===== src/rtl/spi_slave_ctrl_pkg.sv =====
// Shared types and helpers for the SPI slave memory-path controller.
package spi_pkg;

   typedef enum logic [2:0] {
      ST_GET       = 3'd0,
      ST_GOT       = 3'd1,
      ST_RD_WAIT   = 3'd2,
      ST_RD_LOAD   = 3'd3,
      ST_RD_SHIFT  = 3'd4,
      ST_WR_SHIFT  = 3'd5,
      ST_WR_COMMIT = 3'd6,
      ST_DONE      = 3'd7
   } spi_state_e;

   localparam logic RW_READ = 1'b1;

   // Bit-counter width large enough to hold the longer of header and data phase.
   function automatic int cnt_width(input int hdr_len, input int data_len);
      int longest;
      longest = (hdr_len > data_len) ? hdr_len : data_len;
      return $clog2(longest + 1);
   endfunction

endpackage


===== src/rtl/spi_slave_ctrl_if.sv =====
// Strobe/handshake bundle between the SPI front end and the memory-path controller.
interface spi_slave_ctrl_if;

   logic cs_n;
   logic sclk_pos;
   logic sclk_neg;
   logic read_write;
   logic miso_buff;
   logic dm_we;
   logic ad_we;
   logic sr_we;
   logic addr_inc;
   logic busy;

   modport master (
      output cs_n, sclk_pos, sclk_neg, read_write,
      input  miso_buff, dm_we, ad_we, sr_we, addr_inc, busy
   );

   modport slave (
      input  cs_n, sclk_pos, sclk_neg, read_write,
      output miso_buff, dm_we, ad_we, sr_we, addr_inc, busy
   );

endinterface


===== src/rtl/spi_slave_ctrl_bit_counter.sv =====
// Serial-edge counter shared by the header and data phases; flags the
// strobe that completes a phase and wraps to zero on that same edge.
module spi_bit_counter #(
   parameter int W = 4
) (
   input  logic         clk,
   input  logic         rst_n,
   input  logic         clear,
   input  logic         en,
   input  logic [W-1:0] term_val,
   output logic         term_hit
);

   logic [W-1:0] count_q, count_d;

   // Terminal detect and next count; clear wins over counting.
   always_comb begin
      term_hit = en && !clear && (count_q == (term_val - W'(1)));
      count_d  = count_q;
      if (clear || term_hit) begin
         count_d = '0;
      end else if (en) begin
         count_d = count_q + W'(1);
      end
   end

   // Count register with synchronous active-low reset.
   always_ff @(posedge clk) begin
      if (!rst_n) begin
         count_q <= '0;
      end else begin
         count_q <= count_d;
      end
   end

endmodule


===== src/rtl/spi_slave_ctrl.sv =====
// SPI slave memory-path sequencer: header capture, read latency wait,
// shift-register load, MISO enable, data write and optional bursts.
//
// state        | meaning
// -------------+-----------------------------------------------------
// ST_GET       | counting header bits (address then R/W)
// ST_GOT       | header complete, latch address (ad_we)
// ST_RD_WAIT   | waiting MEM_LAT clocks for read data
// ST_RD_LOAD   | parallel-load read data into shift register (sr_we)
// ST_RD_SHIFT  | shifting read data out, MISO driven
// ST_WR_SHIFT  | shifting write data in
// ST_WR_COMMIT | write word to memory (dm_we), addr_inc in burst mode
// ST_DONE      | transfer finished, idle until cs_n rises
module spi_slave_ctrl
   import spi_pkg::*;
#(
   parameter int ADDR_W  = 7,
   parameter int DATA_W  = 8,
   parameter int MEM_LAT = 1,
   parameter int BURST   = 0
) (
   input logic             clk,
   input logic             rst_n,
   spi_slave_ctrl_if.slave bus
);

   localparam int         HDR_LEN  = ADDR_W + 1;
   localparam int         CNT_W    = cnt_width(HDR_LEN, DATA_W);
   localparam logic [2:0] LAT_LOAD = 3'(MEM_LAT - 1);

   spi_state_e state_q, state_d;
   logic [2:0] lat_q, lat_d;
   logic       lat_done;

   logic             cnt_en;
   logic             cnt_hit;
   logic [CNT_W-1:0] cnt_term;

   logic miso_buff, dm_we, ad_we, sr_we, addr_inc, busy;

   // Only the shift states consume strobes; everything else ignores them.
   always_comb begin
      cnt_en   = 1'b0;
      cnt_term = CNT_W'(DATA_W);
      unique case (state_q)
         ST_GET: begin
            cnt_en   = bus.sclk_pos;
            cnt_term = CNT_W'(HDR_LEN);
         end
         ST_WR_SHIFT: cnt_en = bus.sclk_pos;
         ST_RD_SHIFT: cnt_en = bus.sclk_neg;
         default: ;
      endcase
   end

   spi_bit_counter #(.W(CNT_W)) u_bit_counter (
      .clk      (clk),
      .rst_n    (rst_n),
      .clear    (bus.cs_n),
      .en       (cnt_en),
      .term_val (cnt_term),
      .term_hit (cnt_hit)
   );

   // Read-latency down-counter: reloaded outside RD_WAIT, expires at zero.
   always_comb begin
      lat_d    = (state_q == ST_RD_WAIT) ? (lat_q - 3'd1) : LAT_LOAD;
      lat_done = (lat_q == 3'd0);
   end

   // Next-state and output decode; cs_n high overrides the state logic.
   always_comb begin
      state_d   = state_q;
      miso_buff = 1'b0;
      dm_we     = 1'b0;
      ad_we     = 1'b0;
      sr_we     = 1'b0;
      addr_inc  = 1'b0;
      busy      = (state_q != ST_GET) && (state_q != ST_DONE);
      unique case (state_q)
         ST_GET: begin
            if (cnt_hit) state_d = ST_GOT;
         end
         ST_GOT: begin
            ad_we   = 1'b1;
            state_d = (bus.read_write == RW_READ) ? ST_RD_WAIT : ST_WR_SHIFT;
         end
         ST_RD_WAIT: begin
            if (lat_done) state_d = ST_RD_LOAD;
         end
         ST_RD_LOAD: begin
            sr_we   = 1'b1;
            state_d = ST_RD_SHIFT;
         end
         ST_RD_SHIFT: begin
            miso_buff = 1'b1;
            if (cnt_hit) begin
               if (BURST != 0) begin
                  // Bump the address on the last shift-out edge so the
                  // next word's memory access starts immediately.
                  addr_inc = 1'b1;
                  state_d  = ST_RD_WAIT;
               end else begin
                  state_d = ST_DONE;
               end
            end
         end
         ST_WR_SHIFT: begin
            if (cnt_hit) state_d = ST_WR_COMMIT;
         end
         ST_WR_COMMIT: begin
            dm_we = 1'b1;
            if (BURST != 0) begin
               addr_inc = 1'b1;
               state_d  = ST_WR_SHIFT;
            end else begin
               state_d = ST_DONE;
            end
         end
         ST_DONE: ;
         default: state_d = ST_GET;
      endcase
      if (bus.cs_n) state_d = ST_GET;
   end

   // State and latency registers with synchronous active-low reset.
   always_ff @(posedge clk) begin
      if (!rst_n) begin
         state_q <= ST_GET;
         lat_q   <= LAT_LOAD;
      end else begin
         state_q <= state_d;
         lat_q   <= lat_d;
      end
   end

   assign bus.miso_buff = miso_buff;
   assign bus.dm_we     = dm_we;
   assign bus.ad_we     = ad_we;
   assign bus.sr_we     = sr_we;
   assign bus.addr_inc  = addr_inc;
   assign bus.busy      = busy;

endmodule

===== src/flat_wrapper.sv =====
// flat-port wrapper written by rule: the top's interface ports become plain ports
module spi_slave_ctrl_flat import spi_pkg::*;
#(
   parameter int ADDR_W  = 7,
   parameter int DATA_W  = 8,
   parameter int MEM_LAT = 1,
   parameter int BURST   = 0
)
  (clk, rst_n, bus_cs_n, bus_sclk_pos, bus_sclk_neg, bus_read_write, bus_miso_buff, bus_dm_we, bus_ad_we, bus_sr_we, bus_addr_inc, bus_busy);
  spi_slave_ctrl_if bus_i ();
  input logic clk;
  input logic rst_n;
  input wire logic [$bits(bus_i.cs_n)-1:0] bus_cs_n;
  input wire logic [$bits(bus_i.sclk_pos)-1:0] bus_sclk_pos;
  input wire logic [$bits(bus_i.sclk_neg)-1:0] bus_sclk_neg;
  input wire logic [$bits(bus_i.read_write)-1:0] bus_read_write;
  output wire logic [$bits(bus_i.miso_buff)-1:0] bus_miso_buff;
  output wire logic [$bits(bus_i.dm_we)-1:0] bus_dm_we;
  output wire logic [$bits(bus_i.ad_we)-1:0] bus_ad_we;
  output wire logic [$bits(bus_i.sr_we)-1:0] bus_sr_we;
  output wire logic [$bits(bus_i.addr_inc)-1:0] bus_addr_inc;
  output wire logic [$bits(bus_i.busy)-1:0] bus_busy;
  assign bus_i.cs_n = bus_cs_n;
  assign bus_i.sclk_pos = bus_sclk_pos;
  assign bus_i.sclk_neg = bus_sclk_neg;
  assign bus_i.read_write = bus_read_write;
  assign bus_miso_buff = bus_i.miso_buff;
  assign bus_dm_we = bus_i.dm_we;
  assign bus_ad_we = bus_i.ad_we;
  assign bus_sr_we = bus_i.sr_we;
  assign bus_addr_inc = bus_i.addr_inc;
  assign bus_busy = bus_i.busy;
  spi_slave_ctrl #(.ADDR_W(ADDR_W), .DATA_W(DATA_W), .MEM_LAT(MEM_LAT), .BURST(BURST)) u_core (.clk(clk), .rst_n(rst_n), .bus(bus_i));
endmodule

===== config.mk =====
export PLATFORM = ihp-sg13g2
export DESIGN_NAME = spi_slave_ctrl_flat
export DESIGN_NICKNAME = d
export VERILOG_FILES = /design/src/rtl/spi_slave_ctrl_pkg.sv /design/src/rtl/spi_slave_ctrl_if.sv /design/src/rtl/spi_slave_ctrl_bit_counter.sv /design/src/rtl/spi_slave_ctrl.sv /design/src/flat_wrapper.sv
export SDC_FILE = /design/constraint.sdc
export NUM_CORES = 1
export LEC_CHECK = 0
export BUFFER_PORTS_ARGS = -buffer_cell sg13g2_buf_2
export CAP_MARGIN = 20
export CORE_AREA = 18 18 81 84
export CTS_BUF_LIST = sg13g2_buf_8
export CTS_CLUSTER_DIAMETER = 100
export DETAILED_ROUTE_END_ITERATION = 10
export DIE_AREA = 0 0 99 102
export PLACE_DENSITY_LB_ADDON = 0.1
export SYNTH_ARGS = -nofsm -noshare
export SYNTH_HDL_FRONTEND = slang
export SYNTH_SLANG_ARGS = --single-unit

===== constraint.sdc =====
create_clock -name clk -period 2.6 [get_ports clk]
set_input_delay 0.13 -clock clk [delete_from_list [all_inputs] [get_ports clk]]
set_output_delay 0.13 -clock clk [all_outputs]
set_load 0.02 [all_outputs]

==> results.py, run 1 <==
metrics = {
    "run_status": {
        "status": "finished clean",
    },
    "grt": {
        "grt_pass1_vias": 553,
        "metal4_usage": 0,
        "grt_pass1_wl_um": 3080,
        "metal2_usage": 0.0691,
        "grt_max_degree": 9,
        "grt_use_metal3": 0.0476,
        "antenna_found_initial": 0,
        "grt-busiest-layer": "Metal2",
        "track_usage": 0.0287,
        "grt-ovfl-total": 0,
    },
    "setup_path": {
        "cp_slowest_cell": "dfrbpq_1",
        "required_ns": 2.47,
        "timing.rr.start": "u_core.state_q[1]",
        "crit_path_cell_trace": "buf_1 > inv_1 > nor2_1 > a21oi_1 > buf_2",
        "rrSetupSlack_ns": 1.66,
        "critPathKind": "reg -> out",
        "r2r-end": "u_core.state_q[0]",
        "end_kind": "primary output",
        "start_kind": "flip-flop",
        "worstRegToRegCells": 6,
        "crit_fanout": 8,
        "cpPeakStageDelay_ns": 0.22,
        "arrival_ns": 0.94,
    },
    "logic_synthesis": {
        "avgSynthCellArea_um2": 14.9,
        "ys_seq_area_frac": 0.440,
        "syn_inst": 75,
        "syn-cell-area_mm2": 0.00111,
        "ys_ff_latch": 10,
        "ys_warn_count": 1,
        "ys_types": 25,
    },
    "cells_and_area": {
        "syn_to_final_growth_pct": 18.7,
        "layout-drive-gt1-share": 0.155,
        "diodes": 0,
        "fin_util": 0.330,
        "final_cell_mix": "nor2_1, nor3_1, buf_2, dfrbpq_1, tiehi",
        "layout.cells.non_filler": 97,
        "nets": 105,
        "layout_commonest_cell": "nor2_1",
    },
    "sta": {
        "max_freq_mhz": 935,
        "hold_viol": 0,
        "min_period_ns": 1.07,
        "drv_slew": 0,
        "grt_setup_unrepaired": "false",
        "fin_crit_sh": 0.411,
        "worstMarginPinSlew_ns": 0.167,
        "fin_tns_setup_ns": 0,
        "maxSlewHeadroom": 0.933,
        "finalClockSkew_ns": 0.00110,
        "fin_hold_ws_ns": 0.231,
        "finalSetupViolations": 0,
        "drv_fanout": 0,
    },
    "worst_hold_path": {
        "hold_end": "u_core.lat_q[2]",
        "hold_class": "in -> reg",
        "hold_path_depth": 3,
        "hp-start": "rst_n",
    },
    "cts": {
        "numCtsBuffers": 3,
        "clk_path_buf_depth": 2,
        "hold_buffers": 0,
        "clk_latency_ns": 0.12,
        "post-cts-setup-buffers": 0,
        "cts.repair.resized": 0,
        "path_clk_slew_ns": 0.03,
        "h-tree-depth": 1,
        "cts.sinks": 10,
        "root_buffer": "buf_8",
        "cts_tree": "done",
    },
    "placed_design": {
        "port_buffers": 10,
        "place_inst": 94,
        "place_congestion": 0.454,
        "dp_hpwl_um": 1500,
    },
    "drt": {
        "vias": 519,
        "wl_um": 1860,
        "firstDrtPassIters": 4,
        "antenna_left": 0,
        "viasPerCell": 5.35,
        "wl_per_cell_um": 19.2,
        "drtIter0Drc": 38,
        "drt_drc_violations_left": 0,
    },
    "pwr": {
        "powerDensity_mw_per_mm2": 263,
        "finalPower_mw": 0.348,
        "leakagePower_nw": 171,
        "ir_drop_mv": 1.69,
    },
    "die": {
        "die_w_um": 99,
        "die_area_mm2": 0.0101,
        "coreArea_mm2": 0.00401,
        "n_tap_cell": 0,
        "rows": 17,
        "start_util": 0.278,
        "fp.dieH_um": 102,
        "pin_count": 12,
    },
    "run": {
        "maxCapViolCount": 0,
    },
}
## worst max-delay path by stage
stage / end / start / cells past startpoint / slack, ns
after floorplan: u_core.u_bit_counter.count_q[3] / u_core.state_q[0] / 5 / 1.73
after global placement: u_core.state_q[0] / u_core.state_q[1] / 6 / 1.65
after detailed placement: bus_busy / u_core.state_q[0] / 5 / 1.65
after CTS: bus_busy / u_core.state_q[0] / 5 / 1.50
after global routing: bus_busy / u_core.state_q[0] / 5 / 1.41
final: bus_busy / u_core.state_q[0] / 5 / 1.53
## report_power, final
group          internal, mW  total, mW  switching (mW)
Sequential            0.210      0.210        0.000495
Clock                0.0849      0.124          0.0394
Combinational       0.00582     0.0132         0.00734
## through the flow
step	worst slack [ns]	instance area [um2]
after floorplan	1.73	1180
after global placement	1.65	1250
after detailed placement	1.65	1250
after CTS	1.50	1320
after global routing	1.41	1320
final	1.53	1320
## critical path: cells and delay by family (launching register included)
kind,cells,cell delay (ns)
buffers and inverters,3,0.44
DFF,1,0.22
and+or+nand+nor,1,0.09
AOI/OAI and AO/OA,1,0.07
## synth_stat cells
master | instances | area share
mux2_2 | 1 | 0.018
dfrbpq_1 | 10 | 0.44
inv_1 | 2 | 0.0098
buf_2 | 1 | 0.0081
nor2_1 | 11 | 0.072
tiehi | 1 | 0.0065
xnor2_1 | 1 | 0.013
inv_2 | 1 | 0.0065
nor2b_1 | 5 | 0.041
and2_1 | 3 | 0.024
buf_8 | 1 | 0.021
a21oi_1 | 4 | 0.033
buf_1 | 1 | 0.0065
nand3_1 | 5 | 0.041
tielo | 1 | 0.0065
nand2_1 | 2 | 0.013
nand2b_1 | 1 | 0.0081
nand4_1 | 1 | 0.0098
nor3_1 | 10 | 0.081
o21ai_1 | 5 | 0.041
and3_1 | 2 | 0.023
mux2_1 | 1 | 0.016
xor2_1 | 3 | 0.039
or4_1 | 1 | 0.013
a22oi_1 | 1 | 0.0097
## metal layers
layer	routed length, um	share of wire	vias up
Metal1	-	-	299
Metal5	0	0	-
Metal2	1010	0.54	218
Metal3	845	0.45	2
Metal4	2	0.0011	0
## final cells by class
class,instances,area [um2]
fillers,274,2690
inverters,3,18.1
tie cells,11,79.8
clock buffers,3,70.8
repair buffers,13,112
flip-flops and latches,10,490
multi-input cells,57,552
## registers in the layout (all words and copies together) (netlist names)
| register | count |
|---|---|
| u_core.u_bit_counter.count_q | 4 |
| u_core.lat_q | 3 |
| u_core.state_q | 3 |
## kinds of logic (layout without fill, tap and decap cells)
logic type             Yosys count  after routing  share of synthesized area
multiplexers                     2              2                     0.0342
AND/OR/NAND/NOR                 41             41                      0.326
flip-flops                      10             10                      0.440
buffers and inverters            6             19                     0.0521
AO/OA/AOI/OAI                   10             10                     0.0830
XOR/XNOR                         4              4                     0.0521
other                            2             11                     0.0130
Power figures use the tool's default switching activity.
==> run 2: changes to the inputs <==
==> constraint.sdc (replaced) <==
create_clock -name clk -period 1.1 [get_ports clk]
set_input_delay 0.055 -clock clk [delete_from_list [all_inputs] [get_ports clk]]
set_output_delay 0.055 -clock clk [all_outputs]
set_load 0.02 [all_outputs]
==> results.py, run 2 (same netlist as run 1, synthesis figures left out) <==
metrics = {
    "worst_hold_path": {
        "hold_class": "in -> reg",
    },
    "run": {
        "maxCapViolCount": 0,
    },
    "cts": {
        "root_buffer": "buf_8",
        "h-tree-depth": 1,
        "post-cts-setup-buffers": 0,
        "clk_path_buf_depth": 2,
        "path_clk_slew_ns": 0.03,
        "cts_tree": "done",
        "clk_latency_ns": 0.12,
        "hold_buffers": 0,
        "numCtsBuffers": 3,
        "cts.repair.resized": 0,
        "cts.sinks": 10,
    },
    "setup_path": {
        "required_ns": 1.11,
        "start_kind": "flip-flop",
        "end_kind": "flip-flop",
        "crit_fanout": 7,
        "critPathKind": "reg -> reg",
        "arrival_ns": 0.96,
        "rrSetupSlack_ns": 0.15,
    },
    "sta": {
        "fin_hold_ws_ns": 0.149,
        "finalClockSkew_ns": 0.000578,
        "worst_slack_ns": 0.148,
        "fin_tns_setup_ns": 0,
        "max_freq_mhz": 1050,
        "grt_setup_unrepaired": "false",
        "min_period_ns": 0.952,
        "finalSetupViolations": 0,
        "drv_fanout": 0,
        "maxSlewHeadroom": 0.931,
        "drv_slew": 0,
        "hold_viol": 0,
        "fin_crit_sh": 0.866,
        "worstMarginPinSlew_ns": 0.172,
    },
    "cells_and_area": {
        "layout_commonest_cell": "nor2_1",
        "final_cell_mix": "nor2_1, nor3_1, buf_2, dfrbpq_1, tiehi",
        "layout-drive-gt1-share": 0.155,
        "final_area_mm2": 0.00132,
        "nets": 105,
        "diodes": 0,
        "top_regs": "u_core.u_bit_counter.count_q: 4 flops, u_core.lat_q: 3 flops, u_core.state_q: 3 flops",
        "fin_util": 0.330,
        "syn_to_final_growth_pct": 18.7,
        "fill_cells": 282,
        "regMostFlops": "u_core.u_bit_counter.count_q",
        "layout.cells.non_filler": 97,
        "largest_register_ffs": 4,
    },
    "die": {
        "start_util": 0.278,
        "coreArea_mm2": 0.00401,
        "n_tap_cell": 0,
        "die_w_um": 99,
        "rows": 17,
        "die_area_mm2": 0.0101,
        "fp.dieH_um": 102,
        "pin_count": 12,
    },
    "run_status": {
        "status": "finished clean",
    },
    "pwr": {
        "powerDensity_mw_per_mm2": 619,
        "ir_drop_mv": 3.70,
        "leakagePower_nw": 170,
        "finalPower_mw": 0.818,
    },
    "grt": {
        "grt_pass1_vias": 536,
        "track_usage": 0.0277,
        "grt_pass1_wl_um": 3030,
        "antenna_found_initial": 0,
        "grt-ovfl-total": 0,
        "grt_max_degree": 9,
    },
    "placed_design": {
        "port_buffers": 10,
        "dp_hpwl_um": 1430,
        "place_congestion": 0.458,
        "dpl-instance-area_mm2": 0.00125,
        "dp_worst_setup_slack_ns": 0.156,
        "place_inst": 94,
    },
    "drt": {
        "vias": 522,
        "firstDrtPassIters": 4,
        "antenna_left": 0,
        "drtIter0Drc": 37,
        "wl_per_cell_um": 18.1,
        "wl_um": 1760,
        "drt_drc_violations_left": 0,
        "viasPerCell": 5.38,
    },
}
==> run 2: cell counts in the layout (fill, tap and decap cells not counted) <==
No cell type changed its count.
==> run 2: metal layers <==
layer	GRT usage	wire length, um
Metal5	0	0
Metal3	0.0468	783
Metal4	0	0
Metal2	0.0658	973
==> run 2: area by class of cell <==
class | count | area, um2 | area share
Clock buffer | 3 | 70.8 | 0.0535
Inverter | 3 | 18.1 | 0.0137
Multi-Input combinational cell | 57 | 552 | 0.417
Sequential cell | 10 | 490 | 0.370
Tie cell | 11 | 79.8 | 0.0604
Timing Repair Buffer | 13 | 112 | 0.0850
==> run 2: worst paths after layout <==
path,start,end,cells after the start
max,u_core.state_q[0],u_core.u_bit_counter.count_q[3],5
min,rst_n,u_core.lat_q[0],3
max reg2reg,u_core.state_q[0],u_core.u_bit_counter.count_q[3],5
min reg2reg,u_core.u_bit_counter.count_q[3],u_core.u_bit_counter.count_q[3],1
==> run 2: report_power, final <==
group          internal [mW]  switching (mW)  total, mW
logic                 0.0137          0.0172     0.0310
registers              0.496         0.00122      0.497
clock network          0.200          0.0897      0.290
total                  0.710           0.108      0.818
==> run 2: worst max-delay path, cell delays in order (launching register included) <==
cell      delay [ns]
dfrbpq_1        0.24
mux2_1          0.19
mux2_2          0.15
and3_1          0.10
nand3_1         0.05
and3_1          0.11
==> run 3: changes to the inputs <==
--- a/config.mk
+++ b/config.mk
@@ -12,7 +12,7 @@
 export CTS_CLUSTER_DIAMETER = 100
 export DETAILED_ROUTE_END_ITERATION = 10
 export DIE_AREA = 0 0 99 102
-export PLACE_DENSITY_LB_ADDON = 0.1
+export PLACE_DENSITY = 0.51
 export SYNTH_ARGS = -nofsm -noshare
 export SYNTH_HDL_FRONTEND = slang
 export SYNTH_SLANG_ARGS = --single-unit
==> constraint.sdc (replaced) <==
create_clock -name clk -period 0.8 [get_ports clk]
set_input_delay 0.04 -clock clk [delete_from_list [all_inputs] [get_ports clk]]
set_output_delay 0.04 -clock clk [all_outputs]
set_load 0.02 [all_outputs]
==> results.py, run 3 (same netlist as run 1, synthesis figures left out) <==
metrics = {
    "sta": {
        "fin_tns_setup_ns": -0.363,
        "max_freq_mhz": 1130,
        "finalSetupViolations": 6,
        "fin_crit_sh": 1.11,
        "hold_viol": 0,
        "drv_slew": 0,
        "grt_setup_unrepaired": "true",
        "drv_fanout": 0,
        "worstMarginPinSlew_ns": 0.164,
        "maxSlewHeadroom": 0.935,
        "min_period_ns": 0.888,
        "fin_hold_ws_ns": 0.116,
        "worst_slack_ns": -0.0882,
        "finalClockSkew_ns": 0.00130,
    },
    "grt": {
        "grt_pass1_vias": 583,
        "grt-ovfl-total": 0,
        "track_usage": 0.0313,
        "antenna_found_initial": 0,
        "grt_max_degree": 9,
        "grt_pass1_wl_um": 3340,
    },
    "setup_path": {
        "crit_fanout": 4,
        "worstRegToRegCells": 5,
        "crit_cells": 5,
        "critPathBufInv": 0,
        "crit_path_cell_trace": "mux2_1 > mux2_2 > and3_1 > xnor2_1 > nor2_1",
        "rrSetupSlack_ns": -0.09,
        "critPathKind": "reg -> reg",
        "cpPeakStageDelay_ns": 0.21,
        "cp_slowest_cell": "dfrbpq_2",
        "start_kind": "flip-flop",
        "startpoint": "u_core.state_q[0]",
        "required_ns": 0.81,
        "crit_end": "u_core.u_bit_counter.count_q[1]",
        "crit_family": "multiplexers",
        "timing.rr.start": "u_core.state_q[0]",
        "arrival_ns": 0.89,
        "end_kind": "flip-flop",
        "r2r-end": "u_core.u_bit_counter.count_q[1]",
    },
    "cts": {
        "h-tree-depth": 1,
        "cts.sinks": 10,
        "clk_path_buf_depth": 2,
        "numCtsBuffers": 3,
        "root_buffer": "buf_8",
        "path_clk_slew_ns": 0.03,
        "cts_tree": "done",
        "clk_latency_ns": 0.13,
        "hold_buffers": 0,
    },
    "cells_and_area": {
        "regMostFlops": "u_core.u_bit_counter.count_q",
        "top_regs": "u_core.u_bit_counter.count_q: 4 flops, u_core.lat_q: 3 flops, u_core.state_q: 3 flops",
        "largest_register_ffs": 4,
        "syn_to_final_growth_pct": 46.6,
        "nets": 126,
        "layout-drive-gt1-share": 0.311,
        "diodes": 0,
        "final_cell_mix": "buf_1, buf_2, tiehi, nor2_1",
        "layout_commonest_cell": "buf_1",
    },
    "drt": {
        "wl_um": 2170,
        "wl_per_cell_um": 18.2,
        "metal3_length_um": 835,
        "viasPerCell": 5.03,
        "firstDrtPassIters": 4,
        "wl_metal2_um": 1290,
        "drtIter0Drc": 38,
        "wl_metal4_um": 41,
        "drt_drc_violations_left": 0,
        "vias": 598,
        "antenna_left": 0,
    },
    "pwr": {
        "powerDensity_mw_per_mm2": 703,
        "leakagePower_nw": 158,
        "p_int_mw": 0.983,
        "p_clk_frac": 0.364,
        "switching_share": 0.144,
        "p_sw_mw": 0.165,
        "seq_power_share": 0.595,
        "ir_drop_mv": 5.59,
        "p_comb_frac": 0.041,
    },
    "die": {
        "die_area_mm2": 0.0101,
        "rows": 17,
        "start_util": 0.278,
        "fp.dieH_um": 102,
        "pin_count": 12,
        "n_tap_cell": 0,
        "coreArea_mm2": 0.00401,
        "die_w_um": 99,
    },
    "run_status": {
        "violations": "negative setup slack",
        "status": "finished, violations left",
    },
    "placed_design": {
        "place_congestion": 0.454,
        "dp_worst_setup_slack_ns": -0.0771,
        "port_buffers": 10,
        "dp_hpwl_um": 1580,
    },
    "worst_hold_path": {
        "hold_class": "in -> reg",
    },
    "run": {
        "maxCapViolCount": 0,
    },
}
run 3: changes by cell type in the layout (fill, tap and decap cells not counted), moves of 2 or more:
cell / delta
dfrbpq_2: +3
buf_8: +4
dfrbpq_1: -3
nor2_2: +3
a21oi_2: +2
nor3_1: -4
nor2_1: -3
buf_2: +2
nor3_2: +4
a21oi_1: -2
buf_1: +14
run 3: layer usage:
metal / part of all wire / track usage
Metal2: 0.60 / 0.0874
Metal3: 0.39 / 0.0424
Metal4: 0.019 / 0
Metal5: 0 / 0
run 3: power groups by stage:
stage / clock network, mW / registers [mW] / logic (mW)
after global placement: 0 / 0.688 / 0.0455
after detailed placement: 0 / 0.688 / 0.0451
after global routing: 0.452 / 0.682 / 0.0531
after floorplan: 0 / 0.689 / 0.0283
after CTS: 0.433 / 0.682 / 0.0453
final: 0.418 / 0.683 / 0.0468
run 3: worst min-delay path by stage:
stage / depth (start not counted) / from / slack (ns) / endpoint
after floorplan: 2 / rst_n / 0.15 / u_core.lat_q[0]
after global placement: 3 / rst_n / 0.26 / u_core.lat_q[0]
after detailed placement: 3 / rst_n / 0.26 / u_core.lat_q[0]
after CTS: 3 / rst_n / 0.12 / u_core.lat_q[0]
after global routing: 3 / rst_n / 0.14 / u_core.lat_q[1]
final: 3 / rst_n / 0.12 / u_core.lat_q[2]
run 3: cell type report:
| cell class | count | area, um2 |
|---|---|---|
| flip-flops and latches | 10 | 495 |
| fillers | 266 | 2380 |
| clock buffers | 3 | 70.8 |
| multi-input cells | 57 | 604 |
| inverters | 3 | 36.3 |
| tie cells | 11 | 79.8 |
| repair buffers | 34 | 341 |
| clock inverters | 1 | 5.44 |
run 3: metrics by stage:
stage,util,std cells,instance area (um2),total power [mW]
finish,0.407,119,1630,1.15
global route,0.407,119,1630,1.19
CTS,0.371,114,1490,1.16
detailed placement,0.340,107,1360,0.733
global placement,0.340,107,1360,0.734
floorplan,-,84,1180,0.717
run 3: timing repair:
action / 4_1_cts / 5_1_grt
pin swaps: 9 / 6
endpoints found under the setup margin: 12 / 14
setup buffers: 3 / 5
endpoints found under the hold margin: 0 / 0
resized for setup: 7 / 21
run 3: tightest hold or removal path, stage by stage:
cell and delay (ns):
buf_2 0.07, nand3_1 0.07, nor2_1 0.04
